[src/rtl/mpu6050_sequencer_if.sv]
// Request/response bus between the MPU-6050 sequencer and the i2c_driver.
// The master side issues register transactions; the slave side reports completion.
interface mpu6050_sequencer_if;
  logic       drv_run_req;
  logic       drv_r_en;
  logic [6:0] drv_slave_addr;
  logic [7:0] drv_reg_addr;
  logic [7:0] drv_send_data;
  logic       drv_done;
  logic [7:0] drv_received_data;

  modport master (
    output drv_run_req, drv_r_en, drv_slave_addr, drv_reg_addr, drv_send_data,
    input  drv_done, drv_received_data
  );

  modport slave (
    input  drv_run_req, drv_r_en, drv_slave_addr, drv_reg_addr, drv_send_data,
    output drv_done, drv_received_data
  );
endinterface

[src/rtl/mpu6050_sequencer.sv]
// MPU-6050 sequencer: one wake-up write, then periodic burst reads of a register
// window, streamed out byte by byte with frame, overrun and timeout reporting.
module mpu6050_sequencer #(
  parameter logic [6:0]  SLAVE_ADDR     = 7'h68,
  parameter logic [7:0]  WAKE_REG       = 8'h6B,
  parameter logic [7:0]  WAKE_DATA      = 8'h00,
  parameter logic [7:0]  START_ADDR     = 8'h3B,
  parameter int unsigned NUM_REGS       = 6,
  parameter int unsigned PERIOD_CYCLES  = 3000,
  parameter int unsigned TIMEOUT_CYCLES = 4096
) (
  input  logic                       clk,
  input  logic                       rst,
  input  logic                       enable,
  mpu6050_sequencer_if.master        bus,
  output logic                       init_done,
  output logic                       sample_valid,
  output logic [3:0]                 sample_idx,
  output logic [7:0]                 sample_byte,
  output logic                       frame_done,
  output logic                       overrun,
  output logic                       error
);
  localparam int unsigned PW = $clog2(PERIOD_CYCLES);
  localparam int unsigned TW = $clog2(TIMEOUT_CYCLES + 1);

  typedef enum logic [2:0] {IDLE, INIT_REQ, WAIT_TICK, RD_REQ, ERR} state_t;

  state_t        state, state_nx;
  logic [3:0]    idx, idx_nx;
  logic          gap, gap_nx;
  logic [PW-1:0] pcnt;
  logic [TW-1:0] tcnt;
  logic          run_req;
  logic          tick;
  logic          accept;
  logic          timeout;
  logic          last;

  // gap forces the single idle cycle between consecutive bytes of a frame
  assign run_req = (state == INIT_REQ) || ((state == RD_REQ) && !gap);
  assign accept  = run_req && bus.drv_done;
  assign timeout = run_req && !bus.drv_done && (tcnt == TW'(TIMEOUT_CYCLES - 1));
  assign tick    = init_done && (pcnt == PW'(PERIOD_CYCLES - 1));
  assign last    = (idx == 4'(NUM_REGS - 1));

  assign bus.drv_run_req    = run_req;
  assign bus.drv_r_en       = (state == RD_REQ);
  assign bus.drv_slave_addr = SLAVE_ADDR;
  assign bus.drv_reg_addr   = (state == INIT_REQ) ? WAKE_REG :
                              (state == RD_REQ)   ? START_ADDR + {4'b0000, idx} : '0;
  assign bus.drv_send_data  = (state == INIT_REQ) ? WAKE_DATA : '0;
  assign error              = (state == ERR);

  always_comb begin
    state_nx = state;
    idx_nx   = idx;
    gap_nx   = 1'b0;
    case (state)
      IDLE: begin
        if (enable) state_nx = init_done ? WAIT_TICK : INIT_REQ;
      end
      INIT_REQ: begin
        if (accept)       state_nx = WAIT_TICK;
        else if (timeout) state_nx = ERR;
      end
      WAIT_TICK: begin
        if (!enable) begin
          state_nx = IDLE;
        end else if (tick) begin
          state_nx = RD_REQ;
          idx_nx   = '0;
        end
      end
      RD_REQ: begin
        if (accept) begin
          if (last) begin
            state_nx = WAIT_TICK;
          end else begin
            idx_nx = idx + 4'd1;
            gap_nx = 1'b1;
          end
        end else if (timeout) begin
          state_nx = ERR;
        end
      end
      ERR:     state_nx = ERR;
      default: state_nx = IDLE;
    endcase
  end

  always_ff @(posedge clk) begin
    if (rst) begin
      state        <= IDLE;
      idx          <= '0;
      gap          <= 1'b0;
      pcnt         <= '0;
      tcnt         <= '0;
      init_done    <= 1'b0;
      sample_valid <= 1'b0;
      sample_idx   <= '0;
      sample_byte  <= '0;
      frame_done   <= 1'b0;
      overrun      <= 1'b0;
    end else begin
      state <= state_nx;
      idx   <= idx_nx;
      gap   <= gap_nx;
      if ((state == INIT_REQ) && accept) init_done <= 1'b1;
      // period counter free-runs from the cycle after init_done rises
      if (init_done) pcnt <= tick ? '0 : pcnt + 1'b1;
      tcnt         <= run_req ? tcnt + 1'b1 : '0;
      sample_valid <= (state == RD_REQ) && accept;
      frame_done   <= (state == RD_REQ) && accept && last;
      overrun      <= tick && (state == RD_REQ);
      if ((state == RD_REQ) && accept) begin
        sample_idx  <= idx;
        sample_byte <= bus.drv_received_data;
      end
    end
  end
endmodule

[src/flat_wrapper.sv]
// flat-port wrapper written by rule: the top's interface ports become plain ports
module mpu6050_sequencer_flat 
#(
  parameter logic [6:0]  SLAVE_ADDR     = 7'h68,
  parameter logic [7:0]  WAKE_REG       = 8'h6B,
  parameter logic [7:0]  WAKE_DATA      = 8'h00,
  parameter logic [7:0]  START_ADDR     = 8'h3B,
  parameter int unsigned NUM_REGS       = 6,
  parameter int unsigned PERIOD_CYCLES  = 3000,
  parameter int unsigned TIMEOUT_CYCLES = 4096
)
  (clk, rst, enable, init_done, sample_valid, sample_idx, sample_byte, frame_done, overrun, error, bus_drv_run_req, bus_drv_r_en, bus_drv_slave_addr, bus_drv_reg_addr, bus_drv_send_data, bus_drv_done, bus_drv_received_data);
  mpu6050_sequencer_if bus_i ();
  input  logic clk;
  input  logic rst;
  input  logic enable;
  output logic init_done;
  output logic sample_valid;
  output logic [3:0] sample_idx;
  output logic [7:0] sample_byte;
  output logic frame_done;
  output logic overrun;
  output logic error;
  output wire logic [$bits(bus_i.drv_run_req)-1:0] bus_drv_run_req;
  output wire logic [$bits(bus_i.drv_r_en)-1:0] bus_drv_r_en;
  output wire logic [$bits(bus_i.drv_slave_addr)-1:0] bus_drv_slave_addr;
  output wire logic [$bits(bus_i.drv_reg_addr)-1:0] bus_drv_reg_addr;
  output wire logic [$bits(bus_i.drv_send_data)-1:0] bus_drv_send_data;
  input wire logic [$bits(bus_i.drv_done)-1:0] bus_drv_done;
  input wire logic [$bits(bus_i.drv_received_data)-1:0] bus_drv_received_data;
  assign bus_drv_run_req = bus_i.drv_run_req;
  assign bus_drv_r_en = bus_i.drv_r_en;
  assign bus_drv_slave_addr = bus_i.drv_slave_addr;
  assign bus_drv_reg_addr = bus_i.drv_reg_addr;
  assign bus_drv_send_data = bus_i.drv_send_data;
  assign bus_i.drv_done = bus_drv_done;
  assign bus_i.drv_received_data = bus_drv_received_data;
  mpu6050_sequencer #(.SLAVE_ADDR(SLAVE_ADDR), .WAKE_REG(WAKE_REG), .WAKE_DATA(WAKE_DATA), .START_ADDR(START_ADDR), .NUM_REGS(NUM_REGS), .PERIOD_CYCLES(PERIOD_CYCLES), .TIMEOUT_CYCLES(TIMEOUT_CYCLES)) u_core (.clk(clk), .rst(rst), .enable(enable), .bus(bus_i), .init_done(init_done), .sample_valid(sample_valid), .sample_idx(sample_idx), .sample_byte(sample_byte), .frame_done(frame_done), .overrun(overrun), .error(error));
endmodule
[config.mk]
export PLATFORM = asap7
export DESIGN_NAME = mpu6050_sequencer_flat
export DESIGN_NICKNAME = d
export VERILOG_FILES = /design/src/rtl/mpu6050_sequencer_if.sv /design/src/rtl/mpu6050_sequencer.sv /design/src/flat_wrapper.sv
export SDC_FILE = /design/constraint.sdc
export NUM_CORES = 1
export LEC_CHECK = 0
export ABC_AREA = 0
export BUFFER_PORTS_ARGS = -buffer_cell BUFx2_ASAP7_75t_R
export CAP_MARGIN = 20
export CORE_ASPECT_RATIO = 0.8
export CORE_UTILIZATION = 50
export CORNER = BC
export CTS_BUF_LIST = BUFx16f_ASAP7_75t_R
export CTS_CLUSTER_SIZE = 20
export DETAILED_ROUTE_END_ITERATION = 16
export GPL_ROUTABILITY_DRIVEN = 0
export PLACE_DENSITY = 0.77
export SYNTH_ARGS = -nofsm -noshare
export SYNTH_HDL_FRONTEND = slang
export SYNTH_SLANG_ARGS = --single-unit
[constraint.sdc]
# times in ps, capacitances in fF
create_clock -name clk -period 240 [get_ports clk]
set_clock_uncertainty 10 [all_clocks]
set_input_delay 48 -clock clk [delete_from_list [all_inputs] [get_ports clk]]
set_output_delay 48 -clock clk [all_outputs]
set_load 1 [all_outputs]
==> results.ini, run 1 <==
[critical_path]
crit_path_start_kind=flip-flop
path_class=reg2out
worst_ep_required_time_ps=182
cp_max_fo=9
crit_arrival_ps=176
end_kind=output pin
rrSetupSlack_ps=14

[final_layout]
areaGrowthSynthToFinish_pct=18.1
fillerInstances=364
stdcell_count=375
layout.nets=332
diodes=0
drive_gt1_frac=0.402

[power_and_ir_drop]
p_seq_frac=0.383
p_leak_nw=27.5
pwr-share-clk=0.339
p_comb_frac=0.278
p_switching_uw=270
internal-power_uw=690
switching_share=0.281
power.density_nw_per_um2=23500
ir_drop_uv=8040

[clock_tree]
htreeDepth=2
root_buffer=BUFx16f
clk_latency_ps=33
cts.sinks=49
cts_max_path_buffers=2
cts_inserted_buffers=5
cts.hold.buffers_added=0
cts_tree=built
clk_pin_slew_ps=10

[logic_synthesis]
synth_area_leaders=DFFHQNx1, AND3x1, BUFx2
synth_area_um2=34.6
postSynth.asyncResetShare=0
yosysSeqAreaShare=0.413
syn_avg_cell_area_um2=0.126
synth-seq-cells=49
synth-main-ff-cell=DFFHQNx1
synth.distinct_cells=33
ys_warn_count=1
netlist_instances=274
yosys.area.top_type=DFFHQNx1
synth.top_cell.area_share=0.413

[place]
port-buffer-count=37
dp.cells=367
place_hpwl_um=452
place_ws_ps=10.8

[sta]
tightestPinTransition_ps=59.0
rsz0062_at_grt=no
setup_tns_ps=0
setup_slack_ps=6.20
slew_viol_final=0
post-route-period-util=0.974
finalSetupViolations=0
slew_headroom=0.815
hold_violations=0
fin_crit_ps=234
fmax_ghz=4.28
holdWs_ps=20.1

[floorplan]
rows=27
fp.dieH_um=9.44
core_um2=67.3
pin_count=54
start_util=0.514
die_area_um2=107
die_w_um=11.3

[global_routing]
grt-ovfl-total=0
grt_pass1_vias=2249
grt_max_degree=18
grt_pass1_wl_um=959
grt_use_total=0.0687

[detailed_routing]
detail-route-antenna-nets=0
routed_wl_um=593
wl_per_cell_um=1.58
drt-vias-per-instance=6.40
drc=0
drtIter0Drc=59
vias=2401
drt_pre_antenna_iters=2

[hold_path]
min-delay-path-class=in2reg

[status]
outcome=complete, no violations

[run]
max-cap-violations=0

[through the flow]
stage	power, mW	util	instance area [um2]
after floorplan	0.586	-	35.2
after detailed placement	0.642	0.575	38.7
final	0.960	0.607	40.8
after global placement	0.641	0.575	38.7
after global routing	0.982	0.607	40.8
after CTS	0.963	0.606	40.8
[critical path, cell delays in order, from the launching register on]
cell	delay [ps]
DFFHQNx2	55
AO21x1	25
AND3x1	17
AND2x2	16
AO21x1	15
BUFx2	14
[layer usage]
metal  wire length, um  track usage
M6                   0            0
M5                  23       0.0205
M2                 247        0.158
M4                  62       0.0292
M3                 261        0.128
M7                   0            0
[cell type report]
class | count | area [um2] | area share
multi-input combinational | 167 | 16.9 | 0.414
inverter | 29 | 1.27 | 0.0311
clock buffer | 5 | 1.60 | 0.0393
tie | 16 | 0.700 | 0.0171
timing repair buffer | 52 | 4.01 | 0.0982
clock inverter | 3 | 0.452 | 0.0111
tap | 54 | 1.57 | 0.0386
sequential | 49 | 14.3 | 0.351
[registers in the layout (all words and copies together) (netlist names), 3 cells and up]
register / flops
u_core.tcnt: 13
u_core.pcnt: 12
u_core.sample_byte: 8
u_core.idx: 4
u_core.sample_idx: 4
u_core.state: 3
[kinds of logic after synthesis]
family,synth area share
buffers and inverters,0.0957
flip-flops,0.413
AO/OA/AOI/OAI,0.139
other,0.00253
XOR/XNOR,0.0417
AND/OR/NAND/NOR,0.308
[synthesized netlist by cell type, drive strengths merged (8+ instances only)]
library cell / count
AND2: 14
AO21: 8
INV: 29
DFFHQN: 49
OA211: 14
OR2: 17
BUF: 27
AND3: 27
OR3: 13
NAND2: 19
[power by group through the flow]
stage	Clock (mW)	Combinational [mW]	Sequential, mW
floorplan	0	0.212	0.374
global placement	0	0.266	0.375
detailed placement	0	0.266	0.375
CTS	0.328	0.268	0.367
global route	0.334	0.278	0.369
finish	0.325	0.267	0.368
[worst paths after layout]
check,startpoint,to,depth (start not counted)
worst max-delay path,u_core.idx[0],bus_drv_reg_addr[5],5
worst max register to register,u_core.tcnt[3],u_core.tcnt[11],6
worst min register to register,u_core.tcnt[4],u_core.tcnt[4],2
worst min-delay path,rst,u_core.idx[0],2
[cells in the final DEF, fill, tap and decap left out, types with 8 or more instances in the layout]
master    synthesis  final
AND2x2           14     14
DFFHQNx1         49     46
AND3x1           26     26
TIELOx1           1     13
OR3x1            11     11
BUFx3             0     15
BUFx2            26     37
OA211x2          14     14
OR2x2            15     15
INVx1            29     29
AO21x1            8      8
NAND2x1          19     19
[what timing repair did]
item | in CTS | in global routing
resized for setup | 0 | 3
endpoints found under the setup margin | 0 | 2
setup buffers | 0 | 0
Note: power is estimated with default switching activity, not from simulation.
==> run 2, diff against run 1 <==
==> constraint.sdc (replaced) <==
# times in ps, capacitances in fF
create_clock -name clk -period 240 [get_ports clk]
set_clock_uncertainty 10 [all_clocks]
set_input_delay 72 -clock clk [delete_from_list [all_inputs] [get_ports clk]]
set_output_delay 72 -clock clk [all_outputs]
set_load 1 [all_outputs]
==> results.ini, run 2 (synthesis gave the netlist of run 1 again) <==
[status]
outcome=complete, no violations  ; unchanged

[critical_path]
worst_ep_required_time_ps=158  ; was 182 ps
path_class=reg2out  ; unchanged
end_kind=output pin  ; unchanged
crit_arrival_ps=157  ; was 176 ps
crit_path_start_kind=flip-flop  ; unchanged
cp_max_fo=2  ; was 9

[clock_tree]
htreeDepth=2  ; unchanged
cts_max_path_buffers=2  ; unchanged
cts.sinks=49  ; unchanged
cts_tree=built  ; unchanged
cts_inserted_buffers=5  ; unchanged
clk_pin_slew_ps=11  ; was 10 ps
root_buffer=BUFx16f  ; unchanged
clk_latency_ps=33  ; about the same

[sta]
hold_violations=0  ; unchanged
fin_crit_ps=239  ; was 234 ps
slew_headroom=0.830  ; was 0.815
setup_slack_ps=1.01  ; was 6.20 ps
finalSetupViolations=0  ; unchanged
post-route-period-util=0.996  ; was 0.974
rsz0062_at_grt=yes  ; was no
tightestPinTransition_ps=54.3  ; was 59.0 ps
slew_viol_final=0  ; unchanged
fmax_ghz=4.18  ; was 4.28 GHz

[floorplan]
core_um2=67.3  ; unchanged
die_area_um2=107  ; unchanged
rows=27  ; unchanged
fp.dieH_um=9.44  ; unchanged
start_util=0.514  ; unchanged
pin_count=54  ; unchanged
die_w_um=11.3  ; unchanged

[power_and_ir_drop]
pwr-share-clk=0.380  ; was 0.339
p_leak_nw=29.3  ; was 27.5 nW
p_seq_frac=0.341  ; was 0.383
power.density_nw_per_um2=25200  ; was 23500 nW/um2
internal-power_uw=782  ; was 690 uW
switching_share=0.267  ; was 0.281
ir_drop_uv=7960  ; was 8040 uV
p_comb_frac=0.279  ; was 0.278
p_switching_uw=285  ; was 270 uW

[detailed_routing]
drtIter0Drc=43  ; was 59
detail-route-antenna-nets=0  ; unchanged
wl_per_cell_um=1.60  ; was 1.58 um
drc=0  ; unchanged
drt-vias-per-instance=6.44  ; was 6.40
routed_wl_um=614  ; was 593 um
vias=2473  ; was 2401
drt_pre_antenna_iters=3  ; was 2

[final_layout]
layout.nets=341  ; was 332
drive_gt1_frac=0.424  ; was 0.402
design_area_um2=42.3  ; was 40.8 um2
largest_register=u_core.tcnt  ; unchanged
layout_commonest_cell=DFFHQNx1  ; unchanged
reg_top3=u_core.tcnt x13, u_core.pcnt x12, u_core.sample_byte x8  ; unchanged
layout_common_cells=DFFHQNx1, BUFx2, INVx1, AND3x1, BUFx3  ; was DFFHQNx1, BUFx2, INVx1, AND3x1, NAND2x1
diodes=0  ; unchanged
largest_reg_flops=13  ; unchanged
areaGrowthSynthToFinish_pct=22.4  ; was 18.1%

[place]
port-buffer-count=37  ; unchanged
placed_area_um2=39.2  ; was 38.7 um2
place_ws_ps=2.19  ; was 10.8 ps
place_hpwl_um=462  ; was 452 um

[run]
max-cap-violations=0  ; unchanged

[global_routing]
grt_max_degree=18  ; unchanged
grt_pass1_wl_um=990  ; was 959 um
grt-ovfl-total=0  ; unchanged
grt_pass1_vias=2260  ; was 2249
grt_use_total=0.0715  ; was 0.0687

[hold_path]
min-delay-path-class=reg2reg  ; was in2reg

[run 2: final cells by class]
cell class | instances | area [um2]
clock buffers | 7 | 2.25
clock inverters | 1 | 0.350
fillers | 333 | 25.0
inverters | 29 | 1.28
multi-input cells | 167 | 17.0
flip-flops and latches | 49 | 14.3
well taps | 54 | 1.57
tie cells | 16 | 0.700
repair buffers | 61 | 4.87
[run 2: path summary, 6_finish.rpt]
kind / cells past startpoint / slack [ps] / endpoint / start
hold / removal: 2 / 35 / u_core.tcnt[4] / u_core.tcnt[4]
setup / recovery: 5 / 1 / bus_drv_reg_addr[5] / u_core.idx[1]
setup reg to reg: 6 / 6 / u_core.tcnt[11] / u_core.tcnt[0]
hold reg to reg: 2 / 35 / u_core.tcnt[4] / u_core.tcnt[4]
[run 2: power groups by stage]
stage	combinational [mW]	sequential, mW	clock, mW
3_5_place_dp	0.279	0.372	0
5_1_grt	0.310	0.364	0.418
2_1_floorplan	0.212	0.374	0
3_3_place_gp	0.277	0.371	0
6_report	0.297	0.364	0.406
4_1_cts	0.285	0.363	0.407
[run 2: critical path, stage by stage (launching register included)]
cell and delay [ps]:
DFFHQNx2 42, AO21x1 21, AND3x1 17, AND2x2 17, AO21x1 16, BUFx3 13
[run 2: metal layers]
layer	global-route usage	share of wire	wire, um	vias to the layer above
M7	0	0	0	-
M1	-	-	-	1004
M2	0.164	0.40	248	1290
M4	0.0311	0.11	70	32
M5	0.0217	0.036	22	0
M6	0	0	0	0
M3	0.133	0.44	273	147
[run 2: through the flow]
step	utilization	TNS, ps	power (mW)	instances	hold slack, ps
final	0.629	0	1.07	384	35.1
after floorplan	-	0	0.586	288	33.3
after detailed placement	0.582	0	0.651	372	34.7
after CTS	0.623	-1.19	1.06	381	35.1
after global placement	0.582	0	0.648	372	34.8
after global routing	0.629	-4.49	1.09	384	37.3
[run 2: what timing repair did]
action / CTS / global route
hold buffers: 0 / 0
setup buffers: 1 / 3
resized for setup: 4 / 4
setup endpoints to repair: 5 / 4
pin swaps: 0 / 2
hold endpoints to repair: 0 / 0
==> run 3, diff against run 2 <==
--- a/config.mk
+++ b/config.mk
@@ -15,6 +15,7 @@
 export CTS_CLUSTER_SIZE = 20
 export DETAILED_ROUTE_END_ITERATION = 16
 export GPL_ROUTABILITY_DRIVEN = 0
+export MAX_ROUTING_LAYER = M5
 export PLACE_DENSITY = 0.77
 export SYNTH_ARGS = -nofsm -noshare
 export SYNTH_HDL_FRONTEND = slang
==> constraint.sdc (replaced) <==
# times in ps, capacitances in fF
create_clock -name clk -period 240 [get_ports clk]
set_clock_uncertainty 10 [all_clocks]
set_input_delay 72 -clock clk [delete_from_list [all_inputs] [get_ports clk]]
set_output_delay 72 -clock clk [all_outputs]
set_load 10 [all_outputs]
==> results.ini, run 3 (synthesis gave the netlist of run 1 again) <==
[power_and_ir_drop]
power.density_nw_per_um2=27300  ; was 25200 nW/um2
power.total_mw=1.17  ; was 1.07 mW
ir_drop_uv=8340  ; was 7960 uV
p_leak_nw=30.1  ; was 29.3 nW

[place]
placed_area_um2=39.4  ; was 39.2 um2
place_hpwl_um=485  ; was 462 um
port-buffer-count=37  ; unchanged
place_ws_ps=8.58  ; was 2.19 ps

[critical_path]
rrSetupSlack_ps=12  ; was 6 ps
timing.rr.start=u_core.tcnt[3]  ; was u_core.tcnt[0]
crit_arrival_ps=160  ; was 157 ps
rr_endpoint=u_core.tcnt[11]  ; unchanged
path_class=reg2out  ; unchanged
end_kind=output pin  ; unchanged
reg2reg_depth=6  ; unchanged
worst_ep_required_time_ps=158  ; about the same
crit_path_start_kind=flip-flop  ; unchanged
crit_start=u_core.idx[2]  ; was u_core.idx[1]
cp_max_fo=2  ; unchanged

[detailed_routing]
drt-vias-per-instance=6.43  ; was 6.44
dr_wl_m4_um=60  ; was 70 um
drt_pre_antenna_iters=4  ; was 3
vias=2516  ; was 2473
m2_length_um=261  ; was 248 um
drc=0  ; unchanged
wl_per_cell_um=1.65  ; was 1.60 um
routed_wl_um=647  ; was 614 um
detail-route-antenna-nets=0  ; unchanged
m3_length_um=298  ; was 273 um
drtIter0Drc=113  ; was 43

[global_routing]
grt_max_degree=21  ; was 18
grt_pass1_vias=2359  ; was 2260
grt_use_total=0.0978  ; was 0.0715
grt-ovfl-total=0  ; unchanged
grt_pass1_wl_mm=1.04  ; was 990 um

[hold_path]
hold_depth=2  ; unchanged
holdCritStartpoint=u_core.pcnt[7]  ; was u_core.tcnt[4]
min-delay-path-class=reg2reg  ; unchanged
holdPathEnd=u_core.pcnt[7]  ; was u_core.tcnt[4]

[clock_tree]
cts.hold.buffers_added=0  ; unchanged
clk_pin_slew_ps=9  ; was 11 ps
cts_max_path_buffers=2  ; unchanged
htreeDepth=2  ; unchanged
cts_tree=built  ; unchanged
cts.sinks=49  ; unchanged
clk_latency_ps=32  ; was 33 ps
cts_inserted_buffers=5  ; unchanged
root_buffer=BUFx16f  ; unchanged

[sta]
tightestPinTransition_ps=55.9  ; was 54.3 ps
slew_viol_final=0  ; unchanged
finalSetupViolations=1  ; was 0
hold_violations=0  ; unchanged
fin_crit_ps=242  ; was 239 ps
setup_tns_ps=-2.18  ; was 0 ps
slew_headroom=0.825  ; was 0.830
rsz0062_at_grt=yes  ; unchanged
setup_slack_ps=-2.18  ; was 1.01 ps
fmax_ghz=4.13  ; was 4.18 GHz
post-route-period-util=1.01  ; was 0.996

[final_layout]
fin_util=0.635  ; was 0.629
largest_register=u_core.tcnt  ; unchanged
drive_gt1_frac=0.445  ; was 0.424
layout_common_cells=DFFHQNx1, BUFx3, BUFx2, INVx1, AND3x1  ; was DFFHQNx1, BUFx2, INVx1, AND3x1, BUFx3
layout_commonest_cell=DFFHQNx1  ; unchanged
reg_top3=u_core.tcnt x13, u_core.pcnt x12, u_core.sample_byte x8  ; unchanged
layout.nets=349  ; was 341
largest_reg_flops=13  ; unchanged
design_area_um2=42.7  ; was 42.3 um2
areaGrowthSynthToFinish_pct=23.6  ; was 22.4%
diodes=0  ; unchanged

[floorplan]
die_w_um=11.3  ; unchanged
core_um2=67.3  ; unchanged
start_util=0.514  ; unchanged
pin_count=54  ; unchanged
rows=27  ; unchanged
die_area_um2=107  ; unchanged
fp.dieH_um=9.44  ; unchanged

[run]
max-cap-violations=0  ; unchanged

[status]
outcome=complete, but fails checks  ; was complete, no violations
violations=setup timing

[run 3: worst max path at each step]
stage	cells after the start	end	slack, ps
floorplan	6	u_core.tcnt[11]	0.2
global placement	6	u_core.tcnt[11]	12
detailed placement	6	u_core.tcnt[11]	9
CTS	5	bus_drv_reg_addr[5]	-2
global route	5	bus_drv_reg_addr[5]	-6
finish	5	bus_drv_reg_addr[5]	-2
[run 3: final cells by class]
type	count	area, um2
clock buffers	5	1.60
repair buffers	69	5.95
fillers	367	24.6
multi-input cells	167	17.2
well taps	54	1.57
clock inverters	2	0.131
inverters	29	1.31
tie cells	16	0.700
flip-flops and latches	49	14.3
[run 3: what timing repair did]
action                                  CTS  global route
endpoints found under the setup margin    8             7
pin swaps                                 2             2
cloned                                    0             0
setup buffers                             5             5
gates resized for setup                  18             8
[run 3: worst max-delay path, cell delays in order, from the launching register on]
cell,delay (ps)
DFFHQNx1,38
AO21x1,22
AND3x1,17
AND2x2,16
AO21x2,19
BUFx6f,16
[run 3: power breakdown]
| part | leakage, nW | switching [mW] | internal, mW | total [mW] |
|---|---|---|---|---|
| combinational | 20.3 | 0.280 | 0.211 | 0.492 |
| clock | 1.71 | 0.118 | 0.193 | 0.312 |
| sequential | 8.11 | 0.0124 | 0.351 | 0.363 |
| total | 30.1 | 0.411 | 0.755 | 1.17 |
[run 3: routing by layer]
layer	GRT usage	vias up	share of wire
M7	-	-	0
M3	0.138	154	0.46
M1	-	1019	-
M5	0.0237	0	0.040
M2	0.180	1309	0.40
M6	-	0	0
M4	0.0265	34	0.093
[run 3: per-stage QoR]
step	hold WS, ps	cells
global route	36.9	391
finish	35.5	391
floorplan	33.4	288
detailed placement	35.2	374
global placement	34.6	374
CTS	35.4	386
